`config.mk`:
```
export PLATFORM = ihp-sg13g2
export DESIGN_NAME = rv32i_dmemarb
export DESIGN_NICKNAME = d
export VERILOG_FILES = /design/src/rtl/rv32i_dmemarb.sv
export SDC_FILE = /design/constraint.sdc
export NUM_CORES = 1
export LEC_CHECK = 0
export ABC_CLOCK_PERIOD_IN_PS = 1170
export BUFFER_PORTS_ARGS = -buffer_cell sg13g2_buf_4
export CORE_MARGIN = 18
export CORE_UTILIZATION = 31
export CTS_CLUSTER_SIZE = 8
export DETAILED_ROUTE_END_ITERATION = 8
export PLACE_DENSITY = 0.8
export SYNTH_ARGS = -nofsm -noshare
export SYNTH_HDL_FRONTEND = slang
export SYNTH_SLANG_ARGS = --single-unit
```
`constraint.sdc`:
```
create_clock -name clk_i -period 1.17 [get_ports clk_i]
set_clock_uncertainty 0.1 [all_clocks]
set_input_delay 0.0585 -clock clk_i [delete_from_list [all_inputs] [get_ports clk_i]]
set_output_delay 0.0585 -clock clk_i [all_outputs]
set_load 0.1 [all_outputs]
```
`src/rtl/rv32i_dmemarb.sv`:
```
// Data-port arbiter between the CPU memory stage and a loader/DMA requester.
// Bounds starvation on both sides and routes 1-cycle synchronous read returns.
module rv32i_dmemarb #(
  parameter int unsigned StarveLimit = 3,
  parameter int unsigned DmaBurst    = 4
) (
  input  logic        clk_i,
  input  logic        rst_ni,

  input  logic        cpu_req_i,
  input  logic        cpu_we_i,
  input  logic [3:0]  cpu_be_i,
  input  logic [29:0] cpu_addr_i,
  input  logic [31:0] cpu_wdata_i,
  output logic        cpu_gnt_o,
  output logic        cpu_stall_o,
  output logic        cpu_rvalid_o,
  output logic [31:0] cpu_rdata_o,

  input  logic        dma_req_i,
  input  logic        dma_we_i,
  input  logic [3:0]  dma_be_i,
  input  logic [29:0] dma_addr_i,
  input  logic [31:0] dma_wdata_i,
  output logic        dma_gnt_o,
  output logic        dma_rvalid_o,
  output logic [31:0] dma_rdata_o,

  output logic        d_we_o,
  output logic [3:0]  d_be_o,
  output logic [29:0] d_addr_o,
  output logic [31:0] d_wdata_o,
  input  logic [31:0] d_rdata_i
);

  typedef enum logic [0:0] {StCpu, StDma} state_e;

  localparam logic [3:0] StarveMax = 4'(StarveLimit);
  localparam logic [3:0] BurstMax  = 4'(DmaBurst);

  state_e     state_q, state_d;
  logic [3:0] starve_q, starve_d;
  logic [3:0] burst_q, burst_d;
  logic       rd_pend_q, rd_pend_d;
  logic       rd_owner_q, rd_owner_d;
  logic       cpu_win, dma_win;

  always_comb begin
    state_d  = state_q;
    starve_d = starve_q;
    burst_d  = burst_q;
    cpu_win  = 1'b0;
    dma_win  = 1'b0;
    unique case (state_q)
      StCpu: begin
        if (cpu_req_i && !(dma_req_i && (starve_q == StarveMax))) begin
          cpu_win = 1'b1;
          if (dma_req_i) begin
            starve_d = (starve_q == StarveMax) ? starve_q : starve_q + 4'd1;
          end else begin
            starve_d = 4'd0;
          end
        end else if (dma_req_i) begin
          dma_win  = 1'b1;
          state_d  = StDma;
          burst_d  = 4'd1;
          starve_d = 4'd0;
        end else begin
          starve_d = 4'd0;
        end
      end
      StDma: begin
        if (dma_req_i && (!cpu_req_i || (burst_q < BurstMax))) begin
          dma_win = 1'b1;
          // Burst length only counts while the CPU is actually waiting.
          if (cpu_req_i && (burst_q < BurstMax)) begin
            burst_d = burst_q + 4'd1;
          end
        end else if (cpu_req_i) begin
          cpu_win  = 1'b1;
          state_d  = StCpu;
          burst_d  = 4'd0;
          starve_d = 4'd0;
        end else begin
          state_d = StCpu;
          burst_d = 4'd0;
        end
      end
    endcase
  end

  // Grants are suppressed while reset is held, even though they are combinational.
  assign cpu_gnt_o   = cpu_win & rst_ni;
  assign dma_gnt_o   = dma_win & rst_ni;
  assign cpu_stall_o = cpu_req_i & ~cpu_gnt_o;

  always_comb begin
    d_we_o    = 1'b0;
    d_be_o    = 4'h0;
    d_addr_o  = 30'd0;
    d_wdata_o = 32'd0;
    if (cpu_gnt_o) begin
      d_we_o    = cpu_we_i;
      d_be_o    = cpu_be_i;
      d_addr_o  = cpu_addr_i;
      d_wdata_o = cpu_wdata_i;
    end else if (dma_gnt_o) begin
      d_we_o    = dma_we_i;
      d_be_o    = dma_be_i;
      d_addr_o  = dma_addr_i;
      d_wdata_o = dma_wdata_i;
    end
  end

  always_comb begin
    rd_pend_d  = (cpu_gnt_o & ~cpu_we_i) | (dma_gnt_o & ~dma_we_i);
    rd_owner_d = rd_owner_q;
    if (cpu_gnt_o && !cpu_we_i) begin
      rd_owner_d = 1'b0;
    end else if (dma_gnt_o && !dma_we_i) begin
      rd_owner_d = 1'b1;
    end
  end

  always_ff @(posedge clk_i or negedge rst_ni) begin
    if (!rst_ni) begin
      state_q    <= StCpu;
      starve_q   <= 4'd0;
      burst_q    <= 4'd0;
      rd_pend_q  <= 1'b0;
      rd_owner_q <= 1'b0;
    end else begin
      state_q    <= state_d;
      starve_q   <= starve_d;
      burst_q    <= burst_d;
      rd_pend_q  <= rd_pend_d;
      rd_owner_q <= rd_owner_d;
    end
  end

  assign cpu_rvalid_o = rd_pend_q & ~rd_owner_q;
  assign dma_rvalid_o = rd_pend_q & rd_owner_q;
  assign cpu_rdata_o  = d_rdata_i;
  assign dma_rdata_o  = d_rdata_i;

endmodule

```
# ---- Yosys cells after proc, flatten, opt, wreduce, memory -nomap -nowiden
# Index checks and enable logic that the tools add are counted.
dict set report classes {
  n_addsub 2
  bitwise 13
  n_eq_ne 7
  n_mul 0
  shift 0
  div 0
  mux 29
  order_cmp 1
  n_reduce_logical 14
}
# op n
set ops {}
lappend ops {{$mux W32} 2}
lappend ops {{$mux W30} 2}
lappend ops {{$mux W4} 11}
lappend ops {{$pmux W4 S2} 2}
lappend ops {{$mux W1} 10}
lappend ops {{$add A4 B1 Y4 const B} 2}
lappend ops {{$ne A2 B2 Y1 const B} 4}
lappend ops {{$and A1 B1 Y1} 7}
lappend ops {{$logic_and A1 B1 Y1} 6}
lappend ops {{$reduce_and A3 Y1} 2}
lappend ops {{$not A1 Y1} 5}
lappend ops {{$eq A4 B2 Y1 const B} 1}
lappend ops {{$logic_not A1 Y1} 4}
lappend ops {{$lt A4 B3 Y1 const B} 1}
lappend ops {{$ne A4 B4 Y1 const B} 1}
lappend ops {{$pmux W1 S2} 2}
lappend ops {{$ne A3 B2 Y1 const B} 1}
lappend ops {{$reduce_bool A2 Y1} 1}
lappend ops {{$logic_or A1 B1 Y1} 1}
lappend ops {{$or A1 B1 Y1} 1}
dict set report word_totals {
  word_cells 71
  output_inout_bits 136
  regBits 11
  inputBits 170
  mem_count 0
  rom_bits 0
  ram_bits 0
  latch_bits 0
}

# ---- Logic depth before layout (Yosys ltp)
# Gate-level depths: netlist (run 1).
dict set report depth {
  word_depth 10
  mapped_depth 8
  ltp_nobuf 5
}

# ---- Least setup slack after synthesis (run 1)
# No wires, ideal clock.
dict set report synth_path {
  path_kind {register to output}
  startpoint {register starve_q[0]}
  endpoint {output port d_addr_o[10]}
  setup_slack_ps -606
  n_path_buf 3
  arrival_time_ps 1617
  stages_incl_launch_ff 8
  required_time_ps 1012
  path_cell_list {dfrbpq_1 > nand2_2 > o21ai_1 > nand3_1 > buf_2 > buf_4 > buf_8 > o21ai_1}
}
dict set report synth_between {
  elab_chain_len 9
  word_cells_on_any_way 12
  cone_classes {eq/ne: 1; mux: 6; bitwise: 2; reduce/logical: 3}
}
# item line_no
set synth_lines {}
lappend synth_lines {{start: declaration} 42} ;# logic [3:0] starve_q, starve_d;
lappend synth_lines {{start signal: assignment} 134} ;# starve_q <= starve_d;
lappend synth_lines {{$eq A4 B2 Y1 *} 56} ;# if (cpu_req_i && !(dma_req_i && (starve_q == StarveMax))) begin
lappend synth_lines {{$logic_and A1 B1 Y1 *} 56}
lappend synth_lines {{$logic_not A1 Y1 *} 56}
lappend synth_lines {{$logic_and A1 B1 Y1 *} 56}
lappend synth_lines {{$mux W1} 56}
lappend synth_lines {{$pmux W1 S2} 54} ;# unique case (state_q)
lappend synth_lines {{$and A1 B1 Y1} 94} ;# assign dma_gnt_o = dma_win & rst_ni;
lappend synth_lines {{$mux W30} 107} ;# end else if (dma_gnt_o) begin
lappend synth_lines {{$mux W30 *} 102} ;# if (cpu_gnt_o) begin
lappend synth_lines {{end: declaration} 31} ;# output logic [29:0] d_addr_o,
# Mark *: on every way between the ends. The rest lies on a longest branch, timed or not.

# ---- Final worst setup path (run 1)
dict set report layout_path {
  startpoint {register starve_q[2]}
  endpoint {output port d_wdata_o[15]}
}
dict set report layout_between {
  elab_chain_len 9
  word_cells_on_any_way 12
  cone_classes {eq/ne: 1; mux: 6; bitwise: 2; reduce/logical: 3}
}
# item line_no
set layout_lines {}
lappend layout_lines {{$eq A4 B2 Y1 *} 56}
lappend layout_lines {{$logic_and A1 B1 Y1 *} 56}
lappend layout_lines {{$logic_not A1 Y1 *} 56}
lappend layout_lines {{$logic_and A1 B1 Y1 *} 56}
lappend layout_lines {{$mux W1} 56}
lappend layout_lines {{$pmux W1 S2} 54}
lappend layout_lines {{$and A1 B1 Y1} 94}
lappend layout_lines {{$mux W32} 107}
lappend layout_lines {{$mux W32 *} 102}
lappend layout_lines {{end: declaration} 32} ;# output logic [31:0] d_wdata_o,
# Marked as above.

==> out/qor.txt, run 1 <==
Num CTS Buffers - 3
Synth area leader - o21ai_1
Vias - 3202
Fin. max-slew vios - 0
Synth top area cells - o21ai_1 21%, nand3_1 19%, dfrbpq_1 16%
Clock sinks - 11
Port Buffers - 209
Worst setup EP type - primary output
Clock network latency to the later pin of the worst-skew pair - 0.18 ns
Worst Path Required - 1.01 ns
Layout fillers - 416
Fin crit share - 1.38
Worst setup slack after layout - -0.447 ns
GR Util Metal4 - 0.0125
Post-Route WL - 17100 um
Final number of setup-violating endpoints - 73
Number of global-route vias before repair - 3268
Status - finished with violations
Die height - 141 um
CTS tree - built
Fmax - 618 MHz
Post-synth top flop - dfrbpq_1
Hold Crit Depth - 3
DRC - 0
Cell count after synthesis - 366
Initial antenna violation count - 0
Share of the yosys chip area belonging to registers - 0.158
Synth Cell Area - 3410 um^2
Max-fanout violation count - 0
Hold crit path type - input pin to flop
N_taps - 0
Pwr dens - 317 nW/um^2
Detailed placement HPWL - 12800 um
Antenna viol nets, final - 0
Hold_sp - cpu_we_i
Nets - 750
Synth Net Count - 536
Die width - 141 um
Final hold vios - 0
Metal2 Track Usage GR - 0.305
Clock buffer depth - 2
WL per Instance - 29.6 um
VDD IR max - 5.43 mV
Clock slew seen by the registers of the worst setup and hold paths - 0.05 ns
Crit-path max FO - 8
Routability Congestion - 0.604
GR Util Metal3 - 0.145
Clock Tree Root - buf_4
DIE AREA - 19800 um^2
Worst Hold End - rd_owner_q$_DFFE_PN0P_
Crit Path Category - flop to primary output
Reg2reg setup slack - -0.34 ns
Post-synth cell types - 25
RSZ-0062 raised after global routing - yes
IO Count - 306
Synthesis-to-layout area growth - 136%
RR Endpoint - burst_q[0]$_DFFE_PN0P_
Share of the synthesized area in the top cell type - 0.208
Total Routing Usage GR - 0.110
First-pass GRT wire length - 24100 um
Min cycle time layout - 1.62 ns
Syn avg cell area - 9.31 um^2
Top Usage Layer GRT - Metal2
Core area - 10600 um^2
GRT overflow - 0
Failing checks - negative setup slack
Worst endpoint data arrival time - 1.46 ns
H-tree levels - 1
Setup TNS - -27.51 ns
Share of cells above drive strength 1 - 0.456
Row Count - 27
R2R Path Start - starve_q[2]$_DFFE_PN0P_
Worst Max-Slew Pin Slew - 0.220 ns
Reg2reg path depth - 14
Largest net degree at the start of global routing - 9
Max_slew headroom - 0.912
Diode count - 0
Flops & latches, synth - 11
Max cap viols - 0
Syn. warnings - 1
Crit path launch type - flop
PnR Total Power - 2.55 mW
Leak Pwr - 291 nW
Initial DRC Count - 218
Vias per cell - 5.53
DR pass1 iterations - 4
Initial core utilization - 0.321
-- cells in the final DEF (no fill, tap or decap), types with 2 or more instances in the layout --
cell and count:
nand3b_1 3, buf_4 144, nor2_1 4, dfrbpq_1 10, or2_1 3, nand4_1 3
nor2b_1 4, and2_1 6, buf_8 85, dlygate4sd3_1 2, inv_1 74, a21oi_1 3
nand2_2 2, nand3_1 72, buf_1 45, buf_16 16, o21ai_1 78, a21oi_2 2
nor3_2 2, buf_2 9
-- registers in the layout, summed over array words and instances (netlist names) --
name        cells
starve_q        4
burst_q         4
state_q         1
rd_owner_q      1
rd_pend_q       1
-- worst max-delay path: stages (launching register included) --
cell and delay [ns]:
dfrbpq_1 0.19, or2_1 0.13, o21ai_1 0.14, nand3_1 0.19
buf_8 0.16, buf_16 0.09, buf_8 0.07, o21ai_1 0.14
buf_8 0.15
-- per-layer routing --
metal	up-vias	wire, um
Metal1	1558	-
Metal2	1496	9950
Metal3	142	6210
Metal4	6	907
Metal5	-	65
-- through the flow --
step	instance area, um^2	instances	hold WS [ns]	setup slack, ns	util
final	8030	579	0.0159	-0.447	0.756
after global routing	8030	579	0.00790	-0.534	0.756
after floorplan	3460	366	0.0400	-0.583	-
after CTS	7520	579	0.00487	-0.327	0.707
after global placement	6420	555	0.0175	-0.127	0.604
after detailed placement	6420	555	0.0175	-0.152	0.604
-- power breakdown --
group / switching, mW / internal [mW] / total [mW]
Sequential: 0.0162 / 0.556 / 0.572
Combinational: 0.985 / 0.800 / 1.79
Clock: 0.0947 / 0.0972 / 0.192
Total: 1.10 / 1.45 / 2.55
-- cells by family (layout without fill, tap and decap cells) --
group / after synthesis / in the layout / share of synthesized area
XOR/XNOR: 1 / 1 / 0.00426
buffers and inverters: 164 / 377 / 0.324
AO/OA/AOI/OAI: 86 / 86 / 0.232
AND/OR/NAND/NOR: 104 / 104 / 0.282
flip-flops: 11 / 11 / 0.158
-- cells in the mapped netlist (2+ instances only) --
master     n
buf_2     14
nor3_1     2
nand2_1    2
nand4_1    3
nand3b_1   3
nor2b_1    5
o21ai_1   78
or2_1      3
inv_1     75
nand3_1   72
and2_1     6
buf_1     73
nor2_1     4
dfrbpq_1  11
a21oi_1    5
-- worst max-delay path by stage --
stage,startpoint,endpoint,slack [ns],cells after the start
final,starve_q[2]$_DFFE_PN0P_,d_wdata_o[15],-0.45,8
after global routing,starve_q[3]$_DFFE_PN0P_,d_wdata_o[30],-0.53,8
after CTS,starve_q[3]$_DFFE_PN0P_,d_addr_o[27],-0.33,8
after detailed placement,burst_q[3]$_DFFE_PN0P_,d_addr_o[3],-0.15,7
after global placement,starve_q[3]$_DFFE_PN0P_,d_addr_o[27],-0.13,8
after floorplan,starve_q[3]$_DFFE_PN0P_,d_addr_o[10],-0.58,7
-- final cells by class --
cell class,count,area (um^2),area share
Inverter,75,426,0.0531
Clock buffer,3,43.5,0.00542
Timing Repair Buffer,298,5220,0.650
Clock inverter,1,5.44,0.000678
Multi-Input combinational cell,191,1800,0.224
Sequential cell,11,541,0.0673
-- repair_timing --
action / 4_1_cts / 5_1_grt
setup buffers: 18 / 6
gates cloned: 0 / 0
resized for setup: 101 / 51
endpoints found under the hold margin: 6 / 0
hold buffers: 2 / 0
setup endpoints to repair: 71 / 77
pin swaps: 21 / 49
Note: power is estimated with default switching activity, not from simulation.
==> run 2: changes to the inputs <==
Settings changed: RECOVER_POWER from default to 100.
==> out/qor.txt, run 2 (synthesized netlist as in run 1, its figures left out) <==
Die width - 141 um (unchanged)
Crit-path max FO - 8 (unchanged)
Fin. max-slew vios - 0 (unchanged)
Crit path launch type - flop (unchanged)
Nets - 750 (unchanged)
Min cycle time layout - 1.63 ns (was 1.62 ns)
Num CTS Buffers - 3 (unchanged)
Final hold vios - 0 (unchanged)
GRT overflow - 0 (unchanged)
H-tree levels - 1 (unchanged)
Worst setup slack after layout - -0.464 ns (was -0.447 ns)
N_taps - 0 (unchanged)
Pwr dens - 318 nW/um^2 (was 317 nW/um^2)
Worst Path Required - 1.01 ns (about the same)
Worst Setup SP - starve_q[2]$_DFFE_PN0P_ (unchanged)
Number of global-route vias before repair - 3268 (unchanged)
Fin crit share - 1.40 (was 1.38)
Fmax - 612 MHz (was 618 MHz)
Post-Route WL - 17100 um (unchanged)
Clock network latency to the later pin of the worst-skew pair - 0.18 ns (about the same)
Reg2reg path depth - 14 (unchanged)
Crit Path Category - flop to primary output (unchanged)
Initial DRC Count - 188 (was 218)
Max_slew headroom - 0.828 (was 0.912)
Worst endpoint data arrival time - 1.48 ns (was 1.46 ns)
Commonest non-fill, non-tap cell in the layout - buf_4 (unchanged)
Clock sinks - 11 (unchanged)
Port Buffers - 209 (unchanged)
IO Count - 306 (unchanged)
Final number of setup-violating endpoints - 73 (unchanged)
Hold crit path type - input pin to primary output (was input pin to flop)
Critical Path Sink - d_wdata_o[30] (was d_wdata_o[15])
Clock buffer depth - 2 (unchanged)
DR WL Metal4 - 992 um (was 907 um)
Diode count - 0 (unchanged)
Antenna viol nets, final - 0 (unchanged)
Core area - 10600 um^2 (unchanged)
Post-place setup slack - -0.152 ns (unchanged)
Initial core utilization - 0.321 (unchanged)
Leak Pwr - 291 nW (about the same)
Placed instance count - 555 (unchanged)
First-pass GRT wire length - 24100 um (unchanged)
Largest net degree at the start of global routing - 9 (unchanged)
RSZ-0062 raised after global routing - yes (unchanged)
Status - finished with violations (unchanged)
WL per Instance - 29.6 um (unchanged)
RR Endpoint - burst_q[0]$_DFFE_PN0P_ (unchanged)
Detailed placement HPWL - 12800 um (unchanged)
R2R Path Start - starve_q[2]$_DFFE_PN0P_ (unchanged)
Vias - 3184 (was 3202)
Clock Tree Root - buf_4 (unchanged)
Reg2reg setup slack - -0.36 ns (was -0.34 ns)
Worst setup EP type - primary output (unchanged)
CTS tree - built (unchanged)
Total Routing Usage GR - 0.110 (unchanged)
Minimum hold slack - 0.0171 ns (was 0.0159 ns)
Routability Congestion - 0.604 (unchanged)
Max-fanout violation count - 0 (unchanged)
Max cap viols - 0 (unchanged)
Share of cells above drive strength 1 - 0.449 (was 0.456)
DRC - 0 (unchanged)
Synthesis-to-layout area growth - 135% (was 136%)
Row Count - 27 (unchanged)
Initial antenna violation count - 0 (unchanged)
PnR Total Power - 2.55 mW (about the same)
DR WL Metal3 - 6290 um (was 6210 um)
Commonest cells after routing, fill and taps aside - 142 x buf_4, 85 x buf_8, 78 x o21ai_1 (was 144 x buf_4, 85 x buf_8, 78 x o21ai_1)
Clock slew seen by the registers of the worst setup and hold paths - 0.05 ns (about the same)
Post-route insts no fill - 579 (unchanged)
Die height - 141 um (unchanged)
DR pass1 iterations - 4 (unchanged)
DRT Metal2 WL - 9850 um (was 9950 um)
Top Registers - burst_q (4), starve_q (4) (unchanged)
Vias per cell - 5.50 (was 5.53)
Failing checks - negative setup slack (unchanged)
DIE AREA - 19800 um^2 (unchanged)
Worst Max-Slew Pin Slew - 0.430 ns (was 0.220 ns)
VDD IR max - 5.35 mV (was 5.43 mV)
run 2: changes by cell type in the layout (fill, tap and decap cells not counted):
cell	change
buf_1	+3
nor2b_1	+1
buf_2	-1
buf_4	-2
nor2b_2	-1
run 2: critical path: stages (launching register included):
cell and delay, ns:
dfrbpq_1 0.19, or2_1 0.13, o21ai_1 0.16, nand3_1 0.20
buf_2 0.13, buf_8 0.10, buf_16 0.08, o21ai_1 0.15
buf_8 0.15
run 2: layer usage:
metal	track usage	part of all wire	vias up
Metal4	0.0125	0.058	0
Metal1	-	-	1557
Metal2	0.305	0.57	1496
Metal5	0	0	-
Metal3	0.145	0.37	131
run 2: where the power goes:
group,internal [mW],switching [mW]
clock network,0.0972,0.0945
registers,0.556,0.0165
logic,0.796,0.985
total,1.45,1.10
run 2: how the worst min path moves through the flow:
| stage | from | to | slack [ns] | cells past startpoint |
|---|---|---|---|---|
| global placement | d_rdata_i[25] | cpu_rdata_o[25] | 0.02 | 0 |
| finish | d_rdata_i[11] | cpu_rdata_o[11] | 0.02 | 0 |
| detailed placement | d_rdata_i[25] | cpu_rdata_o[25] | 0.02 | 0 |
| floorplan | dma_we_i | rd_pend_q$_DFF_PN0_ | 0.04 | 1 |
| CTS | cpu_we_i | rd_owner_q$_DFFE_PN0P_ | 0.005 | 3 |
| global route | cpu_we_i | rd_owner_q$_DFFE_PN0P_ | 0.008 | 3 |
run 2: through the flow:
step / util / area (um^2) / TNS [ns]
after floorplan: - / 3460 / -36.14
after global placement: 0.604 / 6420 / -4.95
after CTS: 0.707 / 7520 / -19.99
after global routing: 0.754 / 8010 / -33.86
after detailed placement: 0.604 / 6420 / -6.50
final: 0.754 / 8010 / -29.07
run 2: timing repair:
action | in CTS | in global routing
resized for setup | 101 | 51
endpoints found under the setup margin | 71 | 77
hold buffers | 2 | 0
hold endpoints to repair | 6 | 0
pin swaps | 21 | 49
setup buffers | 18 | 6
run 2: layout make-up:
cell class | count | area, um^2
Timing Repair Buffer | 298 | 5200
Fill cell | 420 | 2620
Multi-Input combinational cell | 191 | 1800
Sequential cell | 11 | 541
Inverter | 75 | 426
Clock buffer | 3 | 43.5
Clock inverter | 1 | 5.44
==> run 3: changes to the inputs <==
Settings changed: MAX_ROUTING_LAYER from default to Metal4.
==> out/qor.txt, run 3 (synthesized netlist as in run 1, its figures left out) <==
Initial antenna violation count - 0 (unchanged)
Die height - 141 um (unchanged)
Leak Pwr - 291 nW (unchanged)
R2R Path Start - starve_q[3]$_DFFE_PN0P_ (was starve_q[2]$_DFFE_PN0P_)
Largest net degree at the start of global routing - 9 (unchanged)
H-tree levels - 1 (unchanged)
Vias - 3190 (was 3184)
Crit-path max FO - 8 (unchanged)
Setup TNS - -27.96 ns (was -29.07 ns)
Vias per cell - 5.51 (was 5.50)
Clock slew seen by the registers of the worst setup and hold paths - 0.05 ns (about the same)
Max-fanout violation count - 0 (unchanged)
VDD IR max - 5.36 mV (was 5.35 mV)
Fin. max-slew vios - 0 (unchanged)
Total Routing Usage GR - 0.153 (was 0.110)
Final hold vios - 0 (unchanged)
Routability Congestion - 0.762 (was 0.604)
Number of global-route vias before repair - 3283 (was 3268)
Worst setup EP type - primary output (unchanged)
Min cycle time layout - 1.64 ns (was 1.63 ns)
N_taps - 0 (unchanged)
Layout fillers - 420 (unchanged)
Diode count - 0 (unchanged)
Clock buffer depth - 2 (unchanged)
Minimum hold slack - 0.0140 ns (was 0.0171 ns)
DIE AREA - 19800 um^2 (unchanged)
Final instance area - 8010 um^2 (unchanged)
Row Count - 27 (unchanged)
Max_slew headroom - 0.829 (was 0.828)
GRT overflow - 0 (unchanged)
Port Buffers - 209 (unchanged)
DRT Metal2 WL - 9670 um (was 9850 um)
Core area - 10600 um^2 (unchanged)
Num CTS Buffers - 3 (unchanged)
Synthesis-to-layout area growth - 135% (unchanged)
Crit Path Category - flop to primary output (unchanged)
Crit path launch type - flop (unchanged)
Final Util - 0.754 (unchanged)
Initial core utilization - 0.321 (unchanged)
Fmax - 611 MHz (was 612 MHz)
First-pass GRT wire length - 24100 um (about the same)
Initial DRC Count - 187 (was 188)
DR WL Metal3 - 6280 um (was 6290 um)
Post-Route WL - 17100 um (about the same)
Worst setup slack after layout - -0.466 ns (was -0.464 ns)
DR top layer - Metal4 (unchanged)
Worst Max-Slew Pin Slew - 0.430 ns (about the same)
Fin crit share - 1.40 (about the same)
Max cap viols - 0 (unchanged)
Commonest non-fill, non-tap cell in the layout - buf_4 (unchanged)
Failing checks - negative setup slack (unchanged)
Dpl cell area - 6420 um^2 (unchanged)
Detailed placement HPWL - 12800 um (unchanged)
DR pass1 iterations - 6 (was 4)
Top Registers - burst_q (4), starve_q (4) (unchanged)
DR WL Metal4 - 1130 um (was 992 um)
DRC - 0 (unchanged)
WL per Instance - 29.5 um (was 29.6 um)
Clock Tree Root - buf_4 (unchanged)
IO Count - 306 (unchanged)
Commonest cells after routing, fill and taps aside - 142 x buf_4, 85 x buf_8, 78 x o21ai_1 (unchanged)
Clock sinks - 11 (unchanged)
Nets - 750 (unchanged)
Share of cells above drive strength 1 - 0.449 (unchanged)
Pwr dens - 317 nW/um^2 (was 318 nW/um^2)
RSZ-0062 raised after global routing - yes (unchanged)
Die width - 141 um (unchanged)
CTS tree - built (unchanged)
Hold_sp - cpu_we_i (was d_rdata_i[11])
Worst endpoint data arrival time - 1.48 ns (about the same)
Worst Path Required - 1.01 ns (about the same)
Hold crit path type - input pin to flop (was input pin to primary output)
Worst Setup SP - starve_q[3]$_DFFE_PN0P_ (was starve_q[2]$_DFFE_PN0P_)
Final number of setup-violating endpoints - 73 (unchanged)
Clock network latency to the later pin of the worst-skew pair - 0.17 ns (was 0.18 ns)
Status - finished with violations (unchanged)
Antenna viol nets, final - 0 (unchanged)
run 3: metrics by stage:
step	total power, mW	worst slack [ns]	cells
floorplan	1.85	-0.583	366
global placement	1.99	-0.127	555
detailed placement	2.01	-0.152	555
CTS	2.44	-0.327	579
global route	2.63	-0.536	579
finish	2.54	-0.466	579
run 3: what timing repair did:
item,4_1_cts,5_1_grt
setup endpoints to repair,71,77
hold buffers,2,0
gates resized for setup,101,51
hold endpoints to repair,6,0
setup buffers,18,6
pin swaps,21,49
run 3: area by class of cell:
class / count / area (um^2) / area share
inverters: 75 / 426 / 0.0532
clock inverters: 1 / 5.44 / 0.000679
clock buffers: 3 / 43.5 / 0.00543
repair buffers: 298 / 5200 / 0.649
flip-flops and latches: 11 / 541 / 0.0675
multi-input cells: 191 / 1800 / 0.224
run 3: worst max-delay path: stages (launching register included):
cell	delay [ns]
dfrbpq_2	0.19
or2_1	0.13
o21ai_1	0.16
nand3_1	0.19
buf_2	0.13
buf_8	0.10
buf_16	0.08
o21ai_1	0.16
buf_8	0.16
run 3: worst paths after layout:
path | slack, ns | end | cells past startpoint
worst min-delay path | 0.01 | rd_owner_q$_DFFE_PN0P_ | 3
min in group asynchronous | 0.21 | rd_owner_q$_DFFE_PN0P_ | 2
worst min register to register | 0.23 | burst_q[1]$_DFFE_PN0P_ | 1
worst max-delay path | -0.47 | d_wdata_o[30] | 8
max in group asynchronous | 0.46 | starve_q[0]$_DFFE_PN0P_ | 2
worst max register to register | -0.35 | burst_q[0]$_DFFE_PN0P_ | 14
run 3: power breakdown:
| group | internal, mW | total, mW | switching (mW) |
|---|---|---|---|
| combinational | 0.796 | 1.78 | 0.984 |
| sequential | 0.556 | 0.573 | 0.0168 |
| clock | 0.0971 | 0.188 | 0.0907 |
run 3: per-layer routing:
layer	up-vias	track usage
Metal1	1559	-
Metal2	1501	0.305
Metal3	130	0.146
Metal4	0	0.0116
Metal5	-	-
